This run uses the IHP SG13G2 PDK with a modified .lib file. The gates' delay, capacitance and power values were changed, so the results differ from those of the original IHP SG13G2. The other PDK files (.lef, .gds, wire RC) are unchanged.

[src/rtl/id_ex_stage_pkg.sv]
// Shared widths, ALU op codes and the ID/EX pipeline register payload for id_ex_stage.
package id_ex_stage_pkg;

  localparam int unsigned DATA_W = 16;
  localparam int unsigned REG_AW = 4;
  localparam int unsigned OP_W   = 4;

  typedef enum logic [OP_W-1:0] {
    ALU_OP_NOP = 4'h0,
    ALU_OP_ADD = 4'h1,
    ALU_OP_SUB = 4'h2,
    ALU_OP_AND = 4'h3,
    ALU_OP_OR  = 4'h4,
    ALU_OP_XOR = 4'h5,
    ALU_OP_SLL = 4'h6,
    ALU_OP_SRL = 4'h7
  } alu_op_e;

  typedef struct packed {
    logic              valid;
    logic [OP_W-1:0]   op;
    logic [DATA_W-1:0] rs_val;
    logic [DATA_W-1:0] rt_val;
    logic [DATA_W-1:0] imm;
    logic [REG_AW-1:0] rs_idx;
    logic              rs_used;
    logic [REG_AW-1:0] rt_idx;
    logic              rt_used;
    logic              a_imm;
    logic              b_imm;
    logic [REG_AW-1:0] dest;
    logic              wb_en;
    logic              mem_rd;
  } id_ex_t;

  // An empty slot: nothing valid, nothing read, nothing written back.
  function automatic id_ex_t id_ex_bubble();
    id_ex_t b;
    b    = '0;
    b.op = ALU_OP_NOP;
    return b;
  endfunction

endpackage

[src/rtl/id_ex_stage_fwd_mux.sv]
// One operand's forwarding select: EX/MEM result over MEM/WB result over the latched value.
module id_ex_stage_fwd_mux #(
  parameter int unsigned DATA_W = 16,
  parameter int unsigned REG_AW = 4,
  parameter bit          FWD_EN = 1'b1
) (
  input  logic              i_use,
  input  logic [REG_AW-1:0] i_idx,
  input  logic [DATA_W-1:0] i_reg_val,
  input  logic              i_mem_wen,
  input  logic [REG_AW-1:0] i_mem_dest,
  input  logic [DATA_W-1:0] i_mem_data,
  input  logic              i_wb_wen,
  input  logic [REG_AW-1:0] i_wb_dest,
  input  logic [DATA_W-1:0] i_wb_data,
  output logic [DATA_W-1:0] o_val
);

  always_comb begin
    o_val = i_reg_val;
    if (FWD_EN && i_use) begin
      if (i_mem_wen && (i_mem_dest == i_idx)) begin
        o_val = i_mem_data;
      end else if (i_wb_wen && (i_wb_dest == i_idx)) begin
        o_val = i_wb_data;
      end
    end
  end

endmodule

[src/rtl/id_ex_stage.sv]
// ID/EX pipeline register feeding the ALU, with operand forwarding and hazard stalls.
// Build option ID_EX_FWD_EN: forwarding + load-use stall; otherwise stall on any in-flight writer.
module id_ex_stage
  import id_ex_stage_pkg::*;
(
  input  logic              clk,
  input  logic              rst,
  input  logic              id_valid,
  input  logic [OP_W-1:0]   id_op,
  input  logic [DATA_W-1:0] id_rs_val,
  input  logic [DATA_W-1:0] id_rt_val,
  input  logic [DATA_W-1:0] id_imm,
  input  logic [REG_AW-1:0] id_rs_idx,
  input  logic              id_rs_used,
  input  logic [REG_AW-1:0] id_rt_idx,
  input  logic              id_rt_used,
  input  logic              id_a_imm,
  input  logic              id_b_imm,
  input  logic [REG_AW-1:0] id_dest,
  input  logic              id_wb_en,
  input  logic              id_mem_rd,
  input  logic              flush,
  input  logic              mem_wen,
  input  logic [REG_AW-1:0] mem_dest,
  input  logic [DATA_W-1:0] mem_data,
  input  logic              wb_wen,
  input  logic [REG_AW-1:0] wb_dest,
  input  logic [DATA_W-1:0] wb_data,
  output logic [DATA_W-1:0] alu_a,
  output logic [DATA_W-1:0] alu_b,
  output logic [OP_W-1:0]   alu_op,
  output logic              ex_valid,
  output logic              ex_wb_en,
  output logic              ex_mem_rd,
  output logic [REG_AW-1:0] ex_dest,
  output logic [DATA_W-1:0] ex_rt_fwd,
  output logic              stall_id
);

`ifdef ID_EX_FWD_EN
  localparam bit LP_FWD_EN = 1'b1;
`else
  localparam bit LP_FWD_EN = 1'b0;
`endif

  id_ex_t            r_ex;
  id_ex_t            w_id;
  logic              w_stall;
  logic [DATA_W-1:0] w_rs_fwd;
  logic [DATA_W-1:0] w_rt_fwd;

  // Gather the decoded ID fields into one payload.
  always_comb begin
    w_id         = '0;
    w_id.valid   = id_valid;
    w_id.op      = id_op;
    w_id.rs_val  = id_rs_val;
    w_id.rt_val  = id_rt_val;
    w_id.imm     = id_imm;
    w_id.rs_idx  = id_rs_idx;
    w_id.rs_used = id_rs_used;
    w_id.rt_idx  = id_rt_idx;
    w_id.rt_used = id_rt_used;
    w_id.a_imm   = id_a_imm;
    w_id.b_imm   = id_b_imm;
    w_id.dest    = id_dest;
    w_id.wb_en   = id_wb_en;
    w_id.mem_rd  = id_mem_rd;
  end

`ifdef ID_EX_FWD_EN
  // Only a load in EX cannot be forwarded in time; everything else is bypassed.
  always_comb begin
    w_stall = ~flush & id_valid & r_ex.valid & r_ex.mem_rd & r_ex.wb_en &
              ((id_rs_used & (r_ex.dest == id_rs_idx)) |
               (id_rt_used & (r_ex.dest == id_rt_idx)));
  end
`else
  logic w_rs_hit;
  logic w_rt_hit;

  // Without bypass, wait until no writer of a used source is in EX or EX/MEM.
  always_comb begin
    w_rs_hit = id_rs_used &
               ((r_ex.valid & r_ex.wb_en & (r_ex.dest == id_rs_idx)) |
                (mem_wen & (mem_dest == id_rs_idx)));
    w_rt_hit = id_rt_used &
               ((r_ex.valid & r_ex.wb_en & (r_ex.dest == id_rt_idx)) |
                (mem_wen & (mem_dest == id_rt_idx)));
    w_stall  = ~flush & id_valid & (w_rs_hit | w_rt_hit);
  end
`endif

  always_ff @(posedge clk) begin
    if (rst) begin
      r_ex <= id_ex_bubble();
    end else if (flush || w_stall) begin
      r_ex <= id_ex_bubble();
    end else begin
      r_ex <= w_id;
    end
  end

  id_ex_stage_fwd_mux #(
    .DATA_W (DATA_W),
    .REG_AW (REG_AW),
    .FWD_EN (LP_FWD_EN)
  ) u_fwd_rs (
    .i_use      (r_ex.rs_used),
    .i_idx      (r_ex.rs_idx),
    .i_reg_val  (r_ex.rs_val),
    .i_mem_wen  (mem_wen),
    .i_mem_dest (mem_dest),
    .i_mem_data (mem_data),
    .i_wb_wen   (wb_wen),
    .i_wb_dest  (wb_dest),
    .i_wb_data  (wb_data),
    .o_val      (w_rs_fwd)
  );

  // The rt path is forwarded even when b takes the immediate, since stores need it.
  id_ex_stage_fwd_mux #(
    .DATA_W (DATA_W),
    .REG_AW (REG_AW),
    .FWD_EN (LP_FWD_EN)
  ) u_fwd_rt (
    .i_use      (r_ex.rt_used),
    .i_idx      (r_ex.rt_idx),
    .i_reg_val  (r_ex.rt_val),
    .i_mem_wen  (mem_wen),
    .i_mem_dest (mem_dest),
    .i_mem_data (mem_data),
    .i_wb_wen   (wb_wen),
    .i_wb_dest  (wb_dest),
    .i_wb_data  (wb_data),
    .o_val      (w_rt_fwd)
  );

  assign alu_a     = r_ex.a_imm ? r_ex.imm : w_rs_fwd;
  assign alu_b     = r_ex.b_imm ? r_ex.imm : w_rt_fwd;
  assign ex_rt_fwd = w_rt_fwd;
  assign alu_op    = r_ex.op;
  assign ex_valid  = r_ex.valid;
  assign ex_wb_en  = r_ex.wb_en;
  assign ex_mem_rd = r_ex.mem_rd;
  assign ex_dest   = r_ex.dest;
  assign stall_id  = w_stall;

endmodule

[config.mk]
export PLATFORM = ihp-sg13g2
export DESIGN_NAME = id_ex_stage
export DESIGN_NICKNAME = d
export VERILOG_FILES = /design/src/rtl/id_ex_stage_pkg.sv /design/src/rtl/id_ex_stage_fwd_mux.sv /design/src/rtl/id_ex_stage.sv
export SDC_FILE = /design/constraint.sdc
export NUM_CORES = 1
export LEC_CHECK = 0
export ABC_AREA = 0
export BUFFER_PORTS_ARGS = -buffer_cell sg13g2_buf_2
export CELL_PAD_IN_SITES_DETAIL_PLACEMENT = 0
export CELL_PAD_IN_SITES_GLOBAL_PLACEMENT = 1
export CORE_AREA = 20 20 146 149
export CTS_CLUSTER_SIZE = 4
export DETAILED_ROUTE_END_ITERATION = 10
export DIE_AREA = 0 0 166 169
export LIB_FILES = /design/modified/sg13g2_stdcell_typ_1p20V_25C.lib
export PLACE_DENSITY_LB_ADDON = 0.25
export SLEW_MARGIN = 20
export SYNTH_ARGS = -nofsm -noshare
export SYNTH_HDL_FRONTEND = slang
export SYNTH_SLANG_ARGS = --single-unit
[constraint.sdc]
create_clock -name clk -period 1.05 [get_ports clk]
set_input_delay 0.105 -clock clk [delete_from_list [all_inputs] [get_ports clk]]
set_output_delay 0.105 -clock clk [all_outputs]
set_load 0.005 [all_outputs]
[ihp-sg13g2_excerpts/config.mk]
# Some lines of ihp-sg13g2/config.mk
# The design's config.mk overrides what is set with ?=.
export DONT_USE_CELLS += \
sg13g2_lgcp_1 \
sg13g2_sighold \
sg13g2_slgcp_1 \
sg13g2_dfrbp_2
export CORE_MARGIN ?= 17.5
export PLACE_DENSITY ?= 0.65
export MIN_ROUTING_LAYER    ?= Metal2
export MAX_ROUTING_LAYER    ?= Metal5
[ihp-sg13g2_excerpts/tech.lef]
# Some lines of ihp-sg13g2/lef/sg13g2_tech.lef
LAYER Metal1
  TYPE ROUTING ;
  DIRECTION HORIZONTAL ;
  PITCH 0.42 ;
  WIDTH 0.16 ;
END Metal1
LAYER Metal2
  TYPE ROUTING ;
  DIRECTION VERTICAL ;
  PITCH 0.48 ;
  WIDTH 0.20 ;
END Metal2
LAYER Metal3
  TYPE ROUTING ;
  DIRECTION HORIZONTAL ;
  PITCH 0.42 ;
  WIDTH 0.20 ;
END Metal3
LAYER Metal4
  TYPE ROUTING ;
  DIRECTION VERTICAL ;
  PITCH 0.48 ;
  WIDTH 0.20 ;
END Metal4
LAYER Metal5
  TYPE ROUTING ;
  DIRECTION HORIZONTAL ;
  PITCH 0.42 ;
  WIDTH 0.20 ;
END Metal5
# Some lines of ihp-sg13g2/lef/sg13g2_stdcell.lef
SITE CoreSite
  CLASS CORE ;
  SIZE 0.48 BY 3.78 ;
END CoreSite
[ihp-sg13g2_excerpts/setRC.tcl]
# Some lines of ihp-sg13g2/setRC.tcl
# kohm/um and pF/um, for estimates until the routed wires are extracted.
set_layer_rc -layer Metal2 -resistance 2.53519E-03 -capacitance 1.69121E-04
set_layer_rc -layer Metal3 -resistance 1.54329E-03 -capacitance 1.82832E-04
set_layer_rc -layer Metal4 -resistance 6.31424E-04 -capacitance 1.66454E-04
set_layer_rc -layer Metal5 -resistance 6.84051E-04 -capacitance 8.57431E-05
set_wire_rc -signal -resistance 2.07259E-03 -capacitance 1.73072E-04
set_wire_rc -clock -resistance 2.48603E-03 -capacitance 1.44812E-04
[ihp-sg13g2_excerpts/modified/cells.lib]
/* modified .lib: these are not the original PDK's values */
/* An excerpt, not the whole library; the values are the modified ones that the flow read. It holds,
   for a selection of cell families, the type with the most total area after synthesis of run 1.
   Some cells of the worst setup path after synthesis of run 1 are included. Delay tables are given
   for some arcs of that path, cut to the rows and columns near its slews and loads. Where several
   tables fit an arc's edges, the slowest sets its delay; tables that set no delay on this path are
   left out. Further tables are examples, with their first few index points only. Other cells,
   attributes and tables are omitted. */
/* /design/modified/sg13g2_stdcell_typ_1p20V_25C.lib (modified) */
library (sg13g2_stdcell_typ_1p20V_25C) {
  delay_model : table_lookup;
  capacitive_load_unit (1,pf);
  leakage_power_unit : "1pW";
  time_unit : "1ns";
  voltage_unit : "1V";
  input_threshold_pct_fall : 50;
  input_threshold_pct_rise : 50;
  nom_voltage : 1.2;
  output_threshold_pct_fall : 50;
  output_threshold_pct_rise : 50;
  slew_lower_threshold_pct_fall : 20;
  slew_lower_threshold_pct_rise : 20;
  slew_upper_threshold_pct_fall : 80;
  slew_upper_threshold_pct_rise : 80;
  power_lut_template (POWER_7x7ds1) {
    variable_1 : input_transition_time;
    variable_2 : total_output_net_capacitance;
  }
  lu_table_template (TIMING_DELAY_7x7ds1) {
    variable_1 : input_net_transition;
    variable_2 : total_output_net_capacitance;
  }
  power_lut_template (passive_POWER_7x1ds1) {
    variable_1 : input_transition_time;
  }
  cell (sg13g2_a22oi_1) {
    area : 10.8486;
    cell_leakage_power : 166.638;
    pin (Y) {
      direction : "output";
      function : "!((A1*A2)+(B1*B2))";
      max_capacitance : 0.3;
      timing () {
        related_pin : "B1";
        timing_sense : negative_unate;
        timing_type : combinational;
        when : "(A1 * !A2)";
        cell_fall (TIMING_DELAY_7x7ds1) {
          index_1 ("0.0966, 0.174, 0.3294");
          index_2 ("0.001, 0.0234");
          values ( \
            "0.0507576, 0.132425", \
            "0.0629847, 0.157058", \
            "0.0795233, 0.197422" \
          );
        }
      }
    }
    pin (A1) {
      direction : "input";
      capacitance : 0.00235874;
    }
    pin (A2) {
      direction : "input";
      capacitance : 0.00235272;
    }
    pin (B1) {
      direction : "input";
      capacitance : 0.00230878;
    }
    pin (B2) {
      direction : "input";
      capacitance : 0.0022917;
    }
  }
  cell (sg13g2_and4_1) {
    area : 14.5152;
    cell_leakage_power : 162.543;
    pin (X) {
      direction : "output";
      function : "(A*B*C*D)";
      max_capacitance : 0.3;
      timing () {
        related_pin : "C";
        timing_sense : positive_unate;
        timing_type : combinational;
        cell_fall (TIMING_DELAY_7x7ds1) {
          index_1 ("0.0186, 0.0966, 0.174");
          index_2 ("0.001, 0.0234");
          values ( \
            "0.0875844, 0.157919", \
            "0.134065, 0.205324", \
            "0.166118, 0.239256" \
          );
        }
      }
      internal_power () {
        related_pin : "D";
        rise_power (POWER_7x7ds1) {
          index_1 ("0.0186, 0.0966, 0.174");
          index_2 ("0.001, 0.0234");
          values ( \
            "0.0182085, 0.0186371", \
            "0.0178545, 0.0183933", \
            "0.0178459, 0.0181666" \
          );
        }
      }
    }
    pin (A) {
      direction : "input";
      capacitance : 0.00199061;
    }
    pin (B) {
      direction : "input";
      capacitance : 0.00209646;
    }
    pin (C) {
      direction : "input";
      capacitance : 0.0020926;
    }
    pin (D) {
      direction : "input";
      capacitance : 0.00209929;
    }
  }
  cell (sg13g2_buf_8) {
    area : 23.5872;
    cell_leakage_power : 1336.89;
    pin (X) {
      direction : "output";
      function : "A";
      max_capacitance : 2.4;
      timing () {
        related_pin : "A";
        timing_sense : positive_unate;
        timing_type : combinational;
        cell_fall (TIMING_DELAY_7x7ds1) {
          index_1 ("0.0186, 0.0966, 0.174");
          index_2 ("0.001, 0.1872, 0.312");
          values ( \
            "0.0529543, 0.108011, 0.138014", \
            "0.0841663, 0.140239, 0.170292", \
            "0.104947, 0.162837, 0.192903" \
          );
        }
      }
    }
    pin (A) {
      direction : "input";
      capacitance : 0.0071096;
    }
  }
  cell (sg13g2_dfrbpq_1) {
    area : 48.9888;
    cell_leakage_power : 1143.56;
    pin (Q) {
      direction : "output";
      function : "IQ";
      max_capacitance : 0.3;
      timing () {
        related_pin : "CLK";
        timing_sense : non_unate;
        timing_type : rising_edge;
        cell_fall (TIMING_DELAY_7x7ds1) {
          index_1 ("0.0186, 0.0966");
          index_2 ("0.001, 0.0234");
          values ( \
            "0.169714, 0.23003", \
            "0.211083, 0.271538" \
          );
        }
      }
    }
    pin (CLK) {
      direction : "input";
      capacitance : 0.00213265;
      internal_power () {
        rise_power (passive_POWER_7x1ds1) {
          index_1 ("0.0186, 0.0966, 0.174");
          values ( \
            "0.0156865, 0.0151379, 0.0151754" \
          );
        }
      }
    }
    pin (D) {
      direction : "input";
      capacitance : 0.00109311;
    }
    pin (RESET_B) {
      direction : "input";
      capacitance : 0.00391673;
    }
    ff (IQ,IQN) {
      clear : "RESET_B'";
      clocked_on : "CLK";
      next_state : "D";
    }
  }
  cell (sg13g2_mux2_1) {
    area : 18.144;
    cell_leakage_power : 527.165;
    pin (X) {
      direction : "output";
      function : "(!S*A0)+(S*A1)";
      max_capacitance : 0.3;
      timing () {
        related_pin : "A0";
        timing_sense : positive_unate;
        timing_type : combinational;
        cell_rise (TIMING_DELAY_7x7ds1) {
          index_1 ("0.0186, 0.0966");
          index_2 ("0.001, 0.0234");
          values ( \
            "0.0521009, 0.0986729", \
            "0.0755211, 0.122313" \
          );
        }
      }
      internal_power () {
        related_pin : "S";
        rise_power (POWER_7x7ds1) {
          index_1 ("0.0186, 0.0966, 0.174");
          index_2 ("0.001, 0.0234");
          values ( \
            "0.00998445, 0.0104031", \
            "0.00988397, 0.0102814", \
            "0.00984965, 0.0101692" \
          );
        }
      }
    }
    pin (A0) {
      direction : "input";
      capacitance : 0.002002;
    }
    pin (A1) {
      direction : "input";
      capacitance : 0.00207692;
    }
    pin (S) {
      direction : "input";
      capacitance : 0.00363622;
    }
  }
  cell (sg13g2_nand3_1) {
    area : 9.072;
    cell_leakage_power : 137.752;
    pin (Y) {
      direction : "output";
      function : "!(A*B*C)";
      max_capacitance : 0.3;
      timing () {
        related_pin : "A";
        timing_sense : negative_unate;
        timing_type : combinational;
        cell_rise (TIMING_DELAY_7x7ds1) {
          index_1 ("0.0186, 0.0966");
          index_2 ("0.001, 0.0234, 0.039");
          values ( \
            "0.0238253, 0.0831301, 0.123342", \
            "0.0458436, 0.123102, 0.164607" \
          );
        }
      }
    }
    pin (A) {
      direction : "input";
      capacitance : 0.00210223;
    }
    pin (B) {
      direction : "input";
      capacitance : 0.00219693;
    }
    pin (C) {
      direction : "input";
      capacitance : 0.00217479;
    }
  }
  cell (sg13g2_nor4_1) {
    area : 10.8864;
    cell_leakage_power : 110.736;
    pin (Y) {
      direction : "output";
      function : "!(A+B+C+D)";
      max_capacitance : 0.3;
      timing () {
        related_pin : "B";
        timing_sense : negative_unate;
        timing_type : combinational;
        cell_rise (TIMING_DELAY_7x7ds1) {
          index_1 ("0.0186, 0.0966");
          index_2 ("0.001, 0.0234, 0.039");
          values ( \
            "0.133168, 0.453379, 0.67327", \
            "0.163242, 0.484928, 0.705538" \
          );
        }
      }
    }
    pin (A) {
      direction : "input";
      capacitance : 0.00253874;
    }
    pin (B) {
      direction : "input";
      capacitance : 0.00255255;
    }
    pin (C) {
      direction : "input";
      capacitance : 0.00252648;
    }
    pin (D) {
      direction : "input";
      capacitance : 0.0024077;
    }
  }
  cell (sg13g2_tiehi) {
    area : 7.2576;
    cell_leakage_power : 65.034;
    pin (L_HI) {
      direction : "output";
      function : "1";
    }
  }
  cell (sg13g2_xor2_1) {
    area : 14.5152;
    cell_leakage_power : 251.351;
    pin (X) {
      direction : "output";
      function : "(A^B)";
      max_capacitance : 0.3;
      timing () {
        related_pin : "A";
        timing_sense : positive_unate;
        timing_type : combinational;
        when : "!B";
        cell_fall (TIMING_DELAY_7x7ds1) {
          index_1 ("0.0186, 0.0966");
          index_2 ("0.001, 0.0234");
          values ( \
            "0.104312, 0.177536", \
            "0.138733, 0.213164" \
          );
        }
      }
    }
    pin (A) {
      direction : "input";
      capacitance : 0.00488348;
    }
    pin (B) {
      direction : "input";
      capacitance : 0.00436527;
    }
  }
}
# results with the modified .lib
== Cells and area after synthesis of run 1, for the excerpt's cell types ==
Cells by type
  dfrbpq_1: count 61, area of all instances 2988.3 um^2
  and4_1: count 63, area of all instances 914.5 um^2
  mux2_1: count 32, area of all instances 580.6 um^2
  buf_8: count 14, area of all instances 330.2 um^2
  xor2_1: count 12, area of all instances 174.2 um^2
  nor4_1: count 2, area of all instances 21.8 um^2
  a22oi_1: count 2, area of all instances 21.7 um^2
  nand3_1: count 1, area of all instances 9.1 um^2
  tiehi: count 1, area of all instances 7.3 um^2
  types not in the excerpt (6): count 45, area of all instances 364.7 um^2
  all cells: count 233, area of all instances 5412.3 um^2

== Worst setup path after synthesis of run 1, arc by arc ==
No wires, ideal clock.
Start of the path
  kind: register -> register
  clock arrival at the launching flip-flop: 0.0000 ns
Arc by arc
  dfrbpq_1: pins CLK -> Q, edge in and out rise -> fall, input slew 0.0000 ns, load capacitance 0.0110 pF, cell delay 0.1867 ns
  xor2_1: pins A -> X, edge in and out fall -> fall, input slew 0.0474 ns, load capacitance 0.0026 pF, cell delay 0.1222 ns
  nor4_1: pins B -> Y, edge in and out fall -> rise, input slew 0.0487 ns, load capacitance 0.0024 pF, cell delay 0.1650 ns
  a22oi_1: pins B1 -> Y, edge in and out rise -> fall, input slew 0.1276 ns, load capacitance 0.0070 pF, cell delay 0.0788 ns
  buf_8: pins A -> X, edge in and out fall -> fall, input slew 0.0601 ns, load capacitance 0.0461 pF, cell delay 0.0830 ns
  buf_8: pins A -> X, edge in and out fall -> fall, input slew 0.0284 ns, load capacitance 0.0208 pF, cell delay 0.0628 ns
  and4_1: pins C -> X, edge in and out fall -> fall, input slew 0.0199 ns, load capacitance 0.0011 pF, cell delay 0.0887 ns
At the end point
  arrival time: 0.7871 ns
  data required time: 0.9191 ns
  path slack: 0.1320 ns

# results with the modified .lib
==> flow_metrics.tcl, run 1 <==
set metrics [dict create \
    clk_pin_slew_ns 0.02 \
    worst_pin_slew_ns 0.177 \
    cp.buffers_inverters 4 \
    fin_crit_sh 1.20 \
    remaining_drc_errors 0 \
    vias 2401 \
    final_common_cell "buf_2" \
    design_area_um2 7990 \
    power.leakage_uw 0.686 \
    violations "max-fanout violations, negative setup slack" \
    synth_top_area_frac 0.552 \
    path_class "register to primary output" \
    netlist_area_um2 5410 \
    routed_wl_mm 13.6 \
    most-common-layout-cells "buf_2, and4_1, tiehi, dfrbpq_1, buf_8" \
    max_stage_delay_ns 0.20 \
    peakVddDrop_uv 10800 \
    rsz0062_at_grt "yes" \
    port_buffers 138 \
    cts_root_buf "buf_4" \
    finalMaxSlewViolations 0 \
    core_um2 15700 \
    wl_per_cell_um 28.6 \
    fin_crit_ns 1.26 \
    taps 0 \
    dp_hpwl_mm 10.9 \
    rows 33 \
    cp.depth 8 \
    die_w_um 166 \
    grt_usage 0.0652 \
    setup_violations 60 \
    reg2regPathDepth 10 \
    endpoint_kind "primary output" \
    synth_area_leaders "dfrbpq_1, and4_1, mux2_1" \
    grt-ovfl-total 0 \
    fin_skew_ns 0.00261 \
    cp.arrival_ns 1.15 \
    finalWorstSetupSlack_ns -0.207 \
    antenna_found_initial 0 \
    dp_cells 437 \
    max-cap-violations 0 \
    numClockSinks 61 \
    regArea_um2 3000 \
    yosysTopAreaCell "dfrbpq_1" \
    clk_latency_ns 0.25 \
    hold_path.class "input port to register" \
    drt_first_iter_violations 98 \
    cts_htree_levels 4 \
    grt_start_max_net_pins 17 \
    ios 176 \
    die_y_um 169 \
    drive_above_1_share 0.418 \
    cts_tree "done" \
    die_area_um2 28100 \
    multi_input_area_um2 1860 \
    finalHoldViolations 0 \
    gp_congestion 0.559 \
    holdPathStages 2 \
    ys_ff_latch 61 \
    cellPowerDensity_nw_per_um2 913 \
    cts_buffer_depth 2 \
    diodes 0 \
    avgSynthCellArea_um2 23.2 \
    synthToLayoutAreaGrowth_pct 47.6 \
    path_max_fanout 3 \
    cts_made_buffers 17 \
    drtPass1Iterations 4 \
    setup.worst_path.start_class "register" \
    crit_path_cell_trace "xor2_1 -> nor4_2 -> a22oi_1 -> buf_2 -> buf_8 -> buf_8 -> a21oi_2 -> buf_2" \
    critical_path_required_ns 0.94 \
    grt_pass1_wl_mm 19.4 \
    start_util 0.345 \
    syn_inst 233 \
    grt_pass1_vias 2482 \
    antenna_left 0 \
    placed_area_um2 6940 \
    drv_fanout 1 \
    yosysSeqAreaShare 0.552 \
    viasPerCell 5.04 \
    path_delay_family "buffers and inverters" \
    yosys.cell_types.count 15 \
    status "finished, violations left" \
    max_freq_ghz 0.796 \
    cpMaxStageDelayCell "dfrbpq_2" \
    nets 591 \
    timing.hold.ws_ns 0.0205 \
    fill_cells 921 \
    yosys_warnings 1 \
    maxSlewHeadroom 0.929 \
    final_cells 476 \
]
-- final cells by class --
cell class,instances,share of cell area
sequential,61,0.375
timing repair buffer,212,0.284
multi-input combinational,122,0.233
tie,61,0.0554
clock buffer,20,0.0525
-- cells by family (layout without fill, tap and decap cells) --
group,Yosys count,count (layout),synth area share
AOI/OAI and AO/OA,3,3,0.00569
and+or+nand+nor,71,71,0.183
xor gates and xnor gates,16,16,0.0429
buffers and inverters,49,232,0.108
DFF,61,61,0.552
other,1,61,0.00134
muxes,32,32,0.107
-- final timing paths --
kind / start / to / slack, ns
setup / recovery: ex_dest[3]$_SDFF_PP0_ / stall_id / -0.21
hold / removal: id_imm[2] / r_ex[20]$_SDFF_PP0_ / 0.02
setup reg to reg: ex_dest[3]$_SDFF_PP0_ / r_ex[29]$_SDFF_PP0_ / -0.15
hold reg to reg: ex_dest[0]$_SDFF_PP0_ / alu_op[0]$_SDFF_PP0_ / 0.73
-- Yosys cell counts --
library cell and n:
and4_1 63, dfrbpq_1 61, buf_1 35, mux2_1 32
buf_8 14, xor2_1 12, xnor2_1 4, a22oi_1 2
and2_1 2, nor3_1 2, nor4_1 2, a21oi_1 1
nand3_1 1, nor2_1 1, tiehi 1
-- through the flow --
step | util | setup TNS (ns) | worst slack [ns] | power [µW]
3_5_place_dp | 0.442 | -5.84 | -0.145 | 5150
2_1_floorplan | - | 0 | 0.132 | 4900
3_3_place_gp | 0.442 | -3.63 | -0.0947 | 5140
5_1_grt | 0.509 | -9.21 | -0.293 | 7480
6_report | 0.509 | -5.56 | -0.207 | 7290
4_1_cts | 0.492 | -6.05 | -0.209 | 7310
-- power breakdown --
| group | switching, µW | internal [µW] |
|---|---|---|
| Clock | 558 | 1570 |
| Combinational | 158 | 351 |
| Sequential | 25.7 | 4630 |
| Total | 741 | 6550 |
-- what timing repair did --
item,CTS,global route
setup endpoints to repair,66,62
hold buffers,0,6
setup buffers,15,5
pin swaps,24,29
resized for setup,39,24
endpoints found under the hold margin,0,6
-- registers in the layout (all words and copies together), names as in the netlist --
signal,cells
ex_dest,4
ex_wb_en,1
r_ex,50
alu_op,4
ex_valid,1
ex_mem_rd,1
-- metal layers --
metal,global-route usage,wire length [µm],vias to the layer above
Metal1,-,-,1314
Metal2,0.180,8000,1067
Metal3,0.0925,5410,20
Metal4,0,185,0
Metal5,0,0,-
Power figures use the tool's default switching activity.
==> inputs of run 2 (changes only) <==
--- a/config.mk
+++ b/config.mk
@@ -5,14 +5,14 @@
 export SDC_FILE = /design/constraint.sdc
 export NUM_CORES = 1
 export LEC_CHECK = 0
-export ABC_AREA = 0
+export ABC_AREA = 1
 export BUFFER_PORTS_ARGS = -buffer_cell sg13g2_buf_2
 export CELL_PAD_IN_SITES_DETAIL_PLACEMENT = 0
 export CELL_PAD_IN_SITES_GLOBAL_PLACEMENT = 1
-export CORE_AREA = 20 20 146 149
+export CORE_AREA = 20 20 150 153
 export CTS_CLUSTER_SIZE = 4
 export DETAILED_ROUTE_END_ITERATION = 10
-export DIE_AREA = 0 0 166 169
+export DIE_AREA = 0 0 170 173
 export LIB_FILES = /design/modified/sg13g2_stdcell_typ_1p20V_25C.lib
 export PLACE_DENSITY_LB_ADDON = 0.25
 export SLEW_MARGIN = 20
# results with the modified .lib
==> run 2 against run 1 <==
  * The run still ends with max-fanout violations, negative setup slack unresolved
  * Flip-flop and latch count did not move
  * Largest cell class unchanged
  * Combinational power increased by 48%
  * Via count rose by 0.67%
  * First-iteration DRC count is 55% lower
==> flow_metrics.tcl, run 2 <==
set metrics [dict create \
    fin_crit_ns 1.06 \
    synth_area_leaders "dfrbpq_1, nand2_2, mux2_1" \
    antenna_left 0 \
    ios 176 \
    path_delay_family "simple AND/OR/NAND/NOR gates" \
    setup.worst_path.start_class "register" \
    die_y_um 173 \
    peakVddDrop_uv 19200 \
    worst_pin_slew_ns 0.134 \
    violations "max-fanout violations, negative setup slack" \
    multi_input_area_um2 1770 \
    ys_ff_latch 61 \
    max_stage_delay_ns 0.21 \
    gp_congestion 0.559 \
    comb_power_share 0.100 \
    drv_fanout 1 \
    rsz0062_at_grt "yes" \
    remaining_drc_errors 0 \
    max_freq_ghz 0.941 \
    drt_first_iter_violations 44 \
    die_w_um 170 \
    seqPwrFrac 0.619 \
    cp.arrival_ns 0.96 \
    max-cap-violations 0 \
    synth_flop_cell "dfrbpq_1" \
    regArea_um2 3000 \
    dp_hpwl_mm 9.82 \
    wl_per_cell_um 20.7 \
    avgSynthCellArea_um2 18.0 \
    clk_latency_ns 0.24 \
    hold_path.class "input port to register" \
    status "finished, violations left" \
    endpoint_kind "primary output" \
    finalHoldViolations 0 \
    drive_above_1_share 0.560 \
    cts_htree_levels 4 \
    maxSlewHeadroom 0.947 \
    diodes 0 \
    drtPass1Iterations 4 \
    antenna_found_initial 0 \
    cts_made_buffers 17 \
    p_total_uw 7520 \
    synth_common_cells "nand2_2, inv_2, dfrbpq_1" \
    fin_skew_ns 0.00332 \
    core_um2 16700 \
    p_sw_uw 782 \
    syn_inst 321 \
    clockPowerShare 0.281 \
    fin_crit_sh 1.01 \
    crit_path_cell_trace "inv_2 -> nand2_2 -> a21oi_2 -> nand2_2 -> inv_2 -> nand2_2 -> nand2_2 -> nand2_2 -> nand2_2 -> nand3_1 -> inv_1 -> buf_2" \
    vias 2417 \
    cts_root_buf "buf_4" \
    dp_cells 504 \
    setup_violations 1 \
    final_cells 596 \
    final_util 0.543 \
    cpMaxStageDelayCell "dfrbpq_2" \
    fill_cells 938 \
    grt_start_max_net_pins 17 \
    viasPerCell 4.06 \
    yosysMostFrequentCell "nand2_2" \
    yosys.cell_types.count 20 \
    grt_usage 0.0575 \
    path_class "register to primary output" \
    grt-ovfl-total 0 \
    cts_tree "done" \
    critical_path_required_ns 0.94 \
    taps 0 \
    cp_common_cell "nand2_2" \
    swShare 0.104 \
    cp.buffers_inverters 4 \
    start_util 0.347 \
    reg2regPathDepth 13 \
    finalMaxSlewViolations 0 \
    finalWorstSetupSlack_ns -0.0128 \
    most-common-layout-cells "buf_2, nand2_2, inv_2, tiehi, dlygate4sd3_1" \
    netlist_area_um2 5780 \
    routed_wl_mm 12.3 \
    cts_buffer_depth 2 \
    top_register "r_ex" \
    synthToLayoutAreaGrowth_pct 56.5 \
    clk_pin_slew_ns 0.02 \
    cp.depth 12 \
    final_common_cell "buf_2" \
    yosys_warnings 1 \
    numClockSinks 61 \
    cellPowerDensity_nw_per_um2 832 \
    synth_top_area_frac 0.517 \
    grt_pass1_wl_mm 18.2 \
    largest_register_ffs 50 \
    path_max_fanout 4 \
    setup_tns_ns -0.0128 \
    yosysSeqAreaShare 0.517 \
    rows 34 \
    yosysTopAreaCell "dfrbpq_1" \
    power.leakage_uw 0.733 \
    p_int_uw 6730 \
    nets 711 \
    die_area_um2 29400 \
    grt_pass1_vias 2620 \
    holdPathStages 7 \
    port_buffers 138 \
]
-- run 2: changes by cell type in the layout (fill, tap and decap cells not counted), moves of 19 or more --
cell           change
and4_1            -63
buf_1             -24
dlygate4sd3_1     +55
inv_2             +68
nand2_1           +19
nand2_2           +73
-- run 2: power groups by stage --
stage	Sequential (µW)	Clock, µW	Combinational, µW
finish	4650	2110	751
global route	4660	2280	811
CTS	4650	2180	657
detailed placement	4680	0	464
global placement	4680	0	459
floorplan	4670	0	278
-- run 2: final timing paths --
kind | start | endpoint | slack, ns
min | rst | r_ex[53]$_SDFF_PP0_ | 0.21
min reg2reg | ex_dest[0]$_SDFF_PP0_ | r_ex[53]$_SDFF_PP0_ | 0.74
max reg2reg | ex_dest[1]$_SDFF_PP0_ | r_ex[57]$_SDFF_PP0_ | 0.04
max | ex_dest[2]$_SDFF_PP0_ | stall_id | -0.01
-- run 2: metrics by stage --
stage / hold WS (ns) / instance area [µm²] / setup slack, ns
floorplan: 0.183 / 6210 / 0.155
global placement: 0.238 / 7130 / -0.0895
detailed placement: 0.238 / 7130 / -0.0931
CTS: 0.155 / 8620 / -0.0232
global route: 0.210 / 9040 / -0.0988
finish: 0.212 / 9040 / -0.0128
-- run 2: cell families after synthesis --
| logic type | after synthesis | synth area share |
|---|---|---|
| muxes | 32 | 0.101 |
| AOI/OAI and AO/OA | 12 | 0.0207 |
| buffers and inverters | 112 | 0.181 |
| DFF | 61 | 0.517 |
| xor gates and xnor gates | 3 | 0.00754 |
| and+or+nand+nor | 100 | 0.172 |
| other | 1 | 0.00126 |
-- run 2: final cells by class --
class | count | area share
sequential | 61 | 0.332
timing repair buffer | 230 | 0.316
multi-input combinational | 147 | 0.196
inverter | 77 | 0.0612
tie | 61 | 0.0490
clock buffer | 20 | 0.0464
-- run 2: repair_timing --
action | in CTS | in global routing
endpoints found under the setup margin | 61 | 71
hold buffers | 61 | 0
endpoints found under the hold margin | 61 | 0
pin swaps | 6 | 0
gates resized for setup | 17 | 41
setup buffers | 3 | 8
-- run 2: routing by layer --
layer | wire, µm | GRT usage
Metal5 | 0 | 0
Metal2 | 7100 | 0.149
Metal3 | 5140 | 0.0876
Metal4 | 91 | 0
-- run 2: worst min-delay path: cells and delay by family --
kind	cells	cell delay, ns
AO/OA/AOI/OAI	1	0.03
buffers and inverters	4	0.19
AND/OR/NAND/NOR	2	0.09
==> inputs of run 3 (changes only) <==
--- a/config.mk
+++ b/config.mk
@@ -15,6 +15,7 @@
 export DIE_AREA = 0 0 170 173
 export LIB_FILES = /design/modified/sg13g2_stdcell_typ_1p20V_25C.lib
 export PLACE_DENSITY_LB_ADDON = 0.25
+export SKIP_CTS_REPAIR_TIMING = 1
 export SLEW_MARGIN = 20
 export SYNTH_ARGS = -nofsm -noshare
 export SYNTH_HDL_FRONTEND = slang
# results with the modified .lib
==> run 3 against run 2 <==
  * Non-clock buffer count grew 1
  * Sequential share of layout area grew 0.10 points
  * Largest power group unchanged
  * The flow still finishes with violations (max-fanout violations, negative setup slack)
  * Worst hold slack gained 0.038 ns
  * Critical path type unchanged
  * Flip-flop and latch count is the same
  * First-iteration DRC count shrank 2.3%
  * Combinational power shrank 0.8%
  * Routed wire length grew 0.26%
  * Clock-buffer cell count is the same
  * Register-to-register slack is essentially flat
  * Die area is the same
  * Clock skew is essentially flat
==> flow_metrics.tcl, run 3 (synthesis results as in run 2) <==
set metrics [dict create \
    status "finished, violations left" \
    violations "max-fanout violations, negative setup slack" \
    viasPerCell 4.07 \
    fin_skew_ns 0.00330 \
    routed_wl_mm 12.4 \
    finalHoldViolations 0 \
    diodes 0 \
    cp-endpoint "stall_id" \
    start_util 0.347 \
    finalWorstSetupSlack_ns -0.00594 \
    cts_htree_levels 4 \
    synthToLayoutAreaGrowth_pct 56.0 \
    most-common-layout-cells "buf_2, nand2_2, inv_2, tiehi, dlygate4sd3_1" \
    antenna_found_initial 0 \
    cts_root_buf "buf_4" \
    grt_pass1_vias 2367 \
    cp-startpoint "ex_dest[1]$_SDFF_PP0_" \
    drtPass1Iterations 4 \
    die_y_um 173 \
    rr_endpoint "r_ex[57]$_SDFF_PP0_" \
    die_area_um2 29400 \
    rows 34 \
    rrSetupSlack_ns 0.03 \
    multi_input_area_um2 1770 \
    numClockSinks 61 \
    antenna_left 0 \
    clk_latency_ns 0.24 \
    grt_usage 0.0550 \
    largest_register_ffs 50 \
    endpoint_kind "primary output" \
    setup_violations 1 \
    max_freq_ghz 0.947 \
    ios 176 \
    drive_above_1_share 0.556 \
    fin_crit_sh 1.01 \
    final_common_cell "buf_2" \
    regArea_um2 3000 \
    metal4WireLength_um 39 \
    fill_cells 947 \
    power.leakage_uw 0.732 \
    cts_tree "done" \
    die_w_um 170 \
    wl_metal2_mm 7.19 \
    remaining_drc_errors 0 \
    finalMaxSlewViolations 0 \
    drv_fanout 1 \
    cts_made_buffers 17 \
    critical_path_required_ns 0.94 \
    path_max_fanout 4 \
    reg2regPathDepth 13 \
    clk_pin_slew_ns 0.02 \
    wl_per_cell_um 20.7 \
    max-cap-violations 0 \
    setup.worst_path.start_class "register" \
    gp_congestion 0.559 \
    drt_first_iter_violations 43 \
    nets 712 \
    hold_path.class "input port to register" \
    core_um2 16700 \
    path_class "register to primary output" \
    port_buffers 138 \
    p_total_uw 7510 \
    cellPowerDensity_nw_per_um2 834 \
    setup_tns_ns -0.00594 \
    cp.arrival_ns 0.95 \
    peakVddDrop_uv 9830 \
    maxSlewHeadroom 0.947 \
    grt_start_max_net_pins 17 \
    grt-ovfl-total 0 \
    taps 0 \
    top_register "r_ex" \
    vias 2427 \
    wl_metal3_mm 5.14 \
    cts_buffer_depth 2 \
    grt_pass1_wl_mm 17.0 \
    final_util 0.541 \
    worst_pin_slew_ns 0.133 \
    fin_crit_ns 1.06 \
    timing.rr.start "ex_dest[1]$_SDFF_PP0_" \
    rsz0062_at_grt "yes" \
    dp_hpwl_mm 9.82 \
]
-- run 3: metrics by stage --
step | hold slack, ns | instance area (µm²) | worst slack, ns | instances
3_5_place_dp | 0.238 | 7130 | -0.0931 | 504
3_3_place_gp | 0.238 | 7130 | -0.0895 | 504
5_1_grt | 0.244 | 9010 | -0.0946 | 597
2_1_floorplan | 0.183 | 6210 | 0.155 | 381
6_report | 0.251 | 9010 | -0.00594 | 597
4_1_cts | -0.0291 | 7540 | -0.105 | 524
-- run 3: how the worst min path moves through the flow --
stage,startpoint,end,slack [ns],cells past startpoint
6_report,rst,ex_dest[3]$_SDFF_PP0_,0.25,8
5_1_grt,rst,ex_dest[3]$_SDFF_PP0_,0.24,8
4_1_cts,id_rt_val[4],r_ex[38]$_SDFF_PP0_,-0.03,3
3_5_place_dp,id_rt_val[6],r_ex[40]$_SDFF_PP0_,0.24,3
3_3_place_gp,id_rt_val[2],r_ex[36]$_SDFF_PP0_,0.24,3
2_1_floorplan,id_op[0],alu_op[0]$_SDFF_PP0_,0.18,2
-- run 3: worst max-delay path, cell delays in order, from the launching register on --
cell and delay, ns:
dfrbpq_2 0.22, buf_1 0.07, o21ai_1 0.06, a21oi_2 0.05
nand2_2 0.05, nand2_2 0.03, nand2_2 0.04, nand2_2 0.03
nand3_1 0.06, inv_1 0.03, buf_2 0.06
-- run 3: area by class of cell --
| class | count | share of cell area |
|---|---|---|
| flip-flops and latches | 61 | 0.333 |
| inverters | 77 | 0.0614 |
| clock buffers | 20 | 0.0465 |
| tie cells | 61 | 0.0491 |
| repair buffers | 231 | 0.314 |
| multi-input cells | 147 | 0.196 |
-- run 3: metal layers --
layer   share of wire  track usage
Metal4         0.0032            0
Metal2           0.58        0.136
Metal5              0            0
Metal3           0.42       0.0885
-- run 3: report_power, final --
part | total, µW | switching, µW | internal, µW
logic | 745 | 215 | 530
clock network | 2110 | 545 | 1570
registers | 4650 | 24.4 | 4630
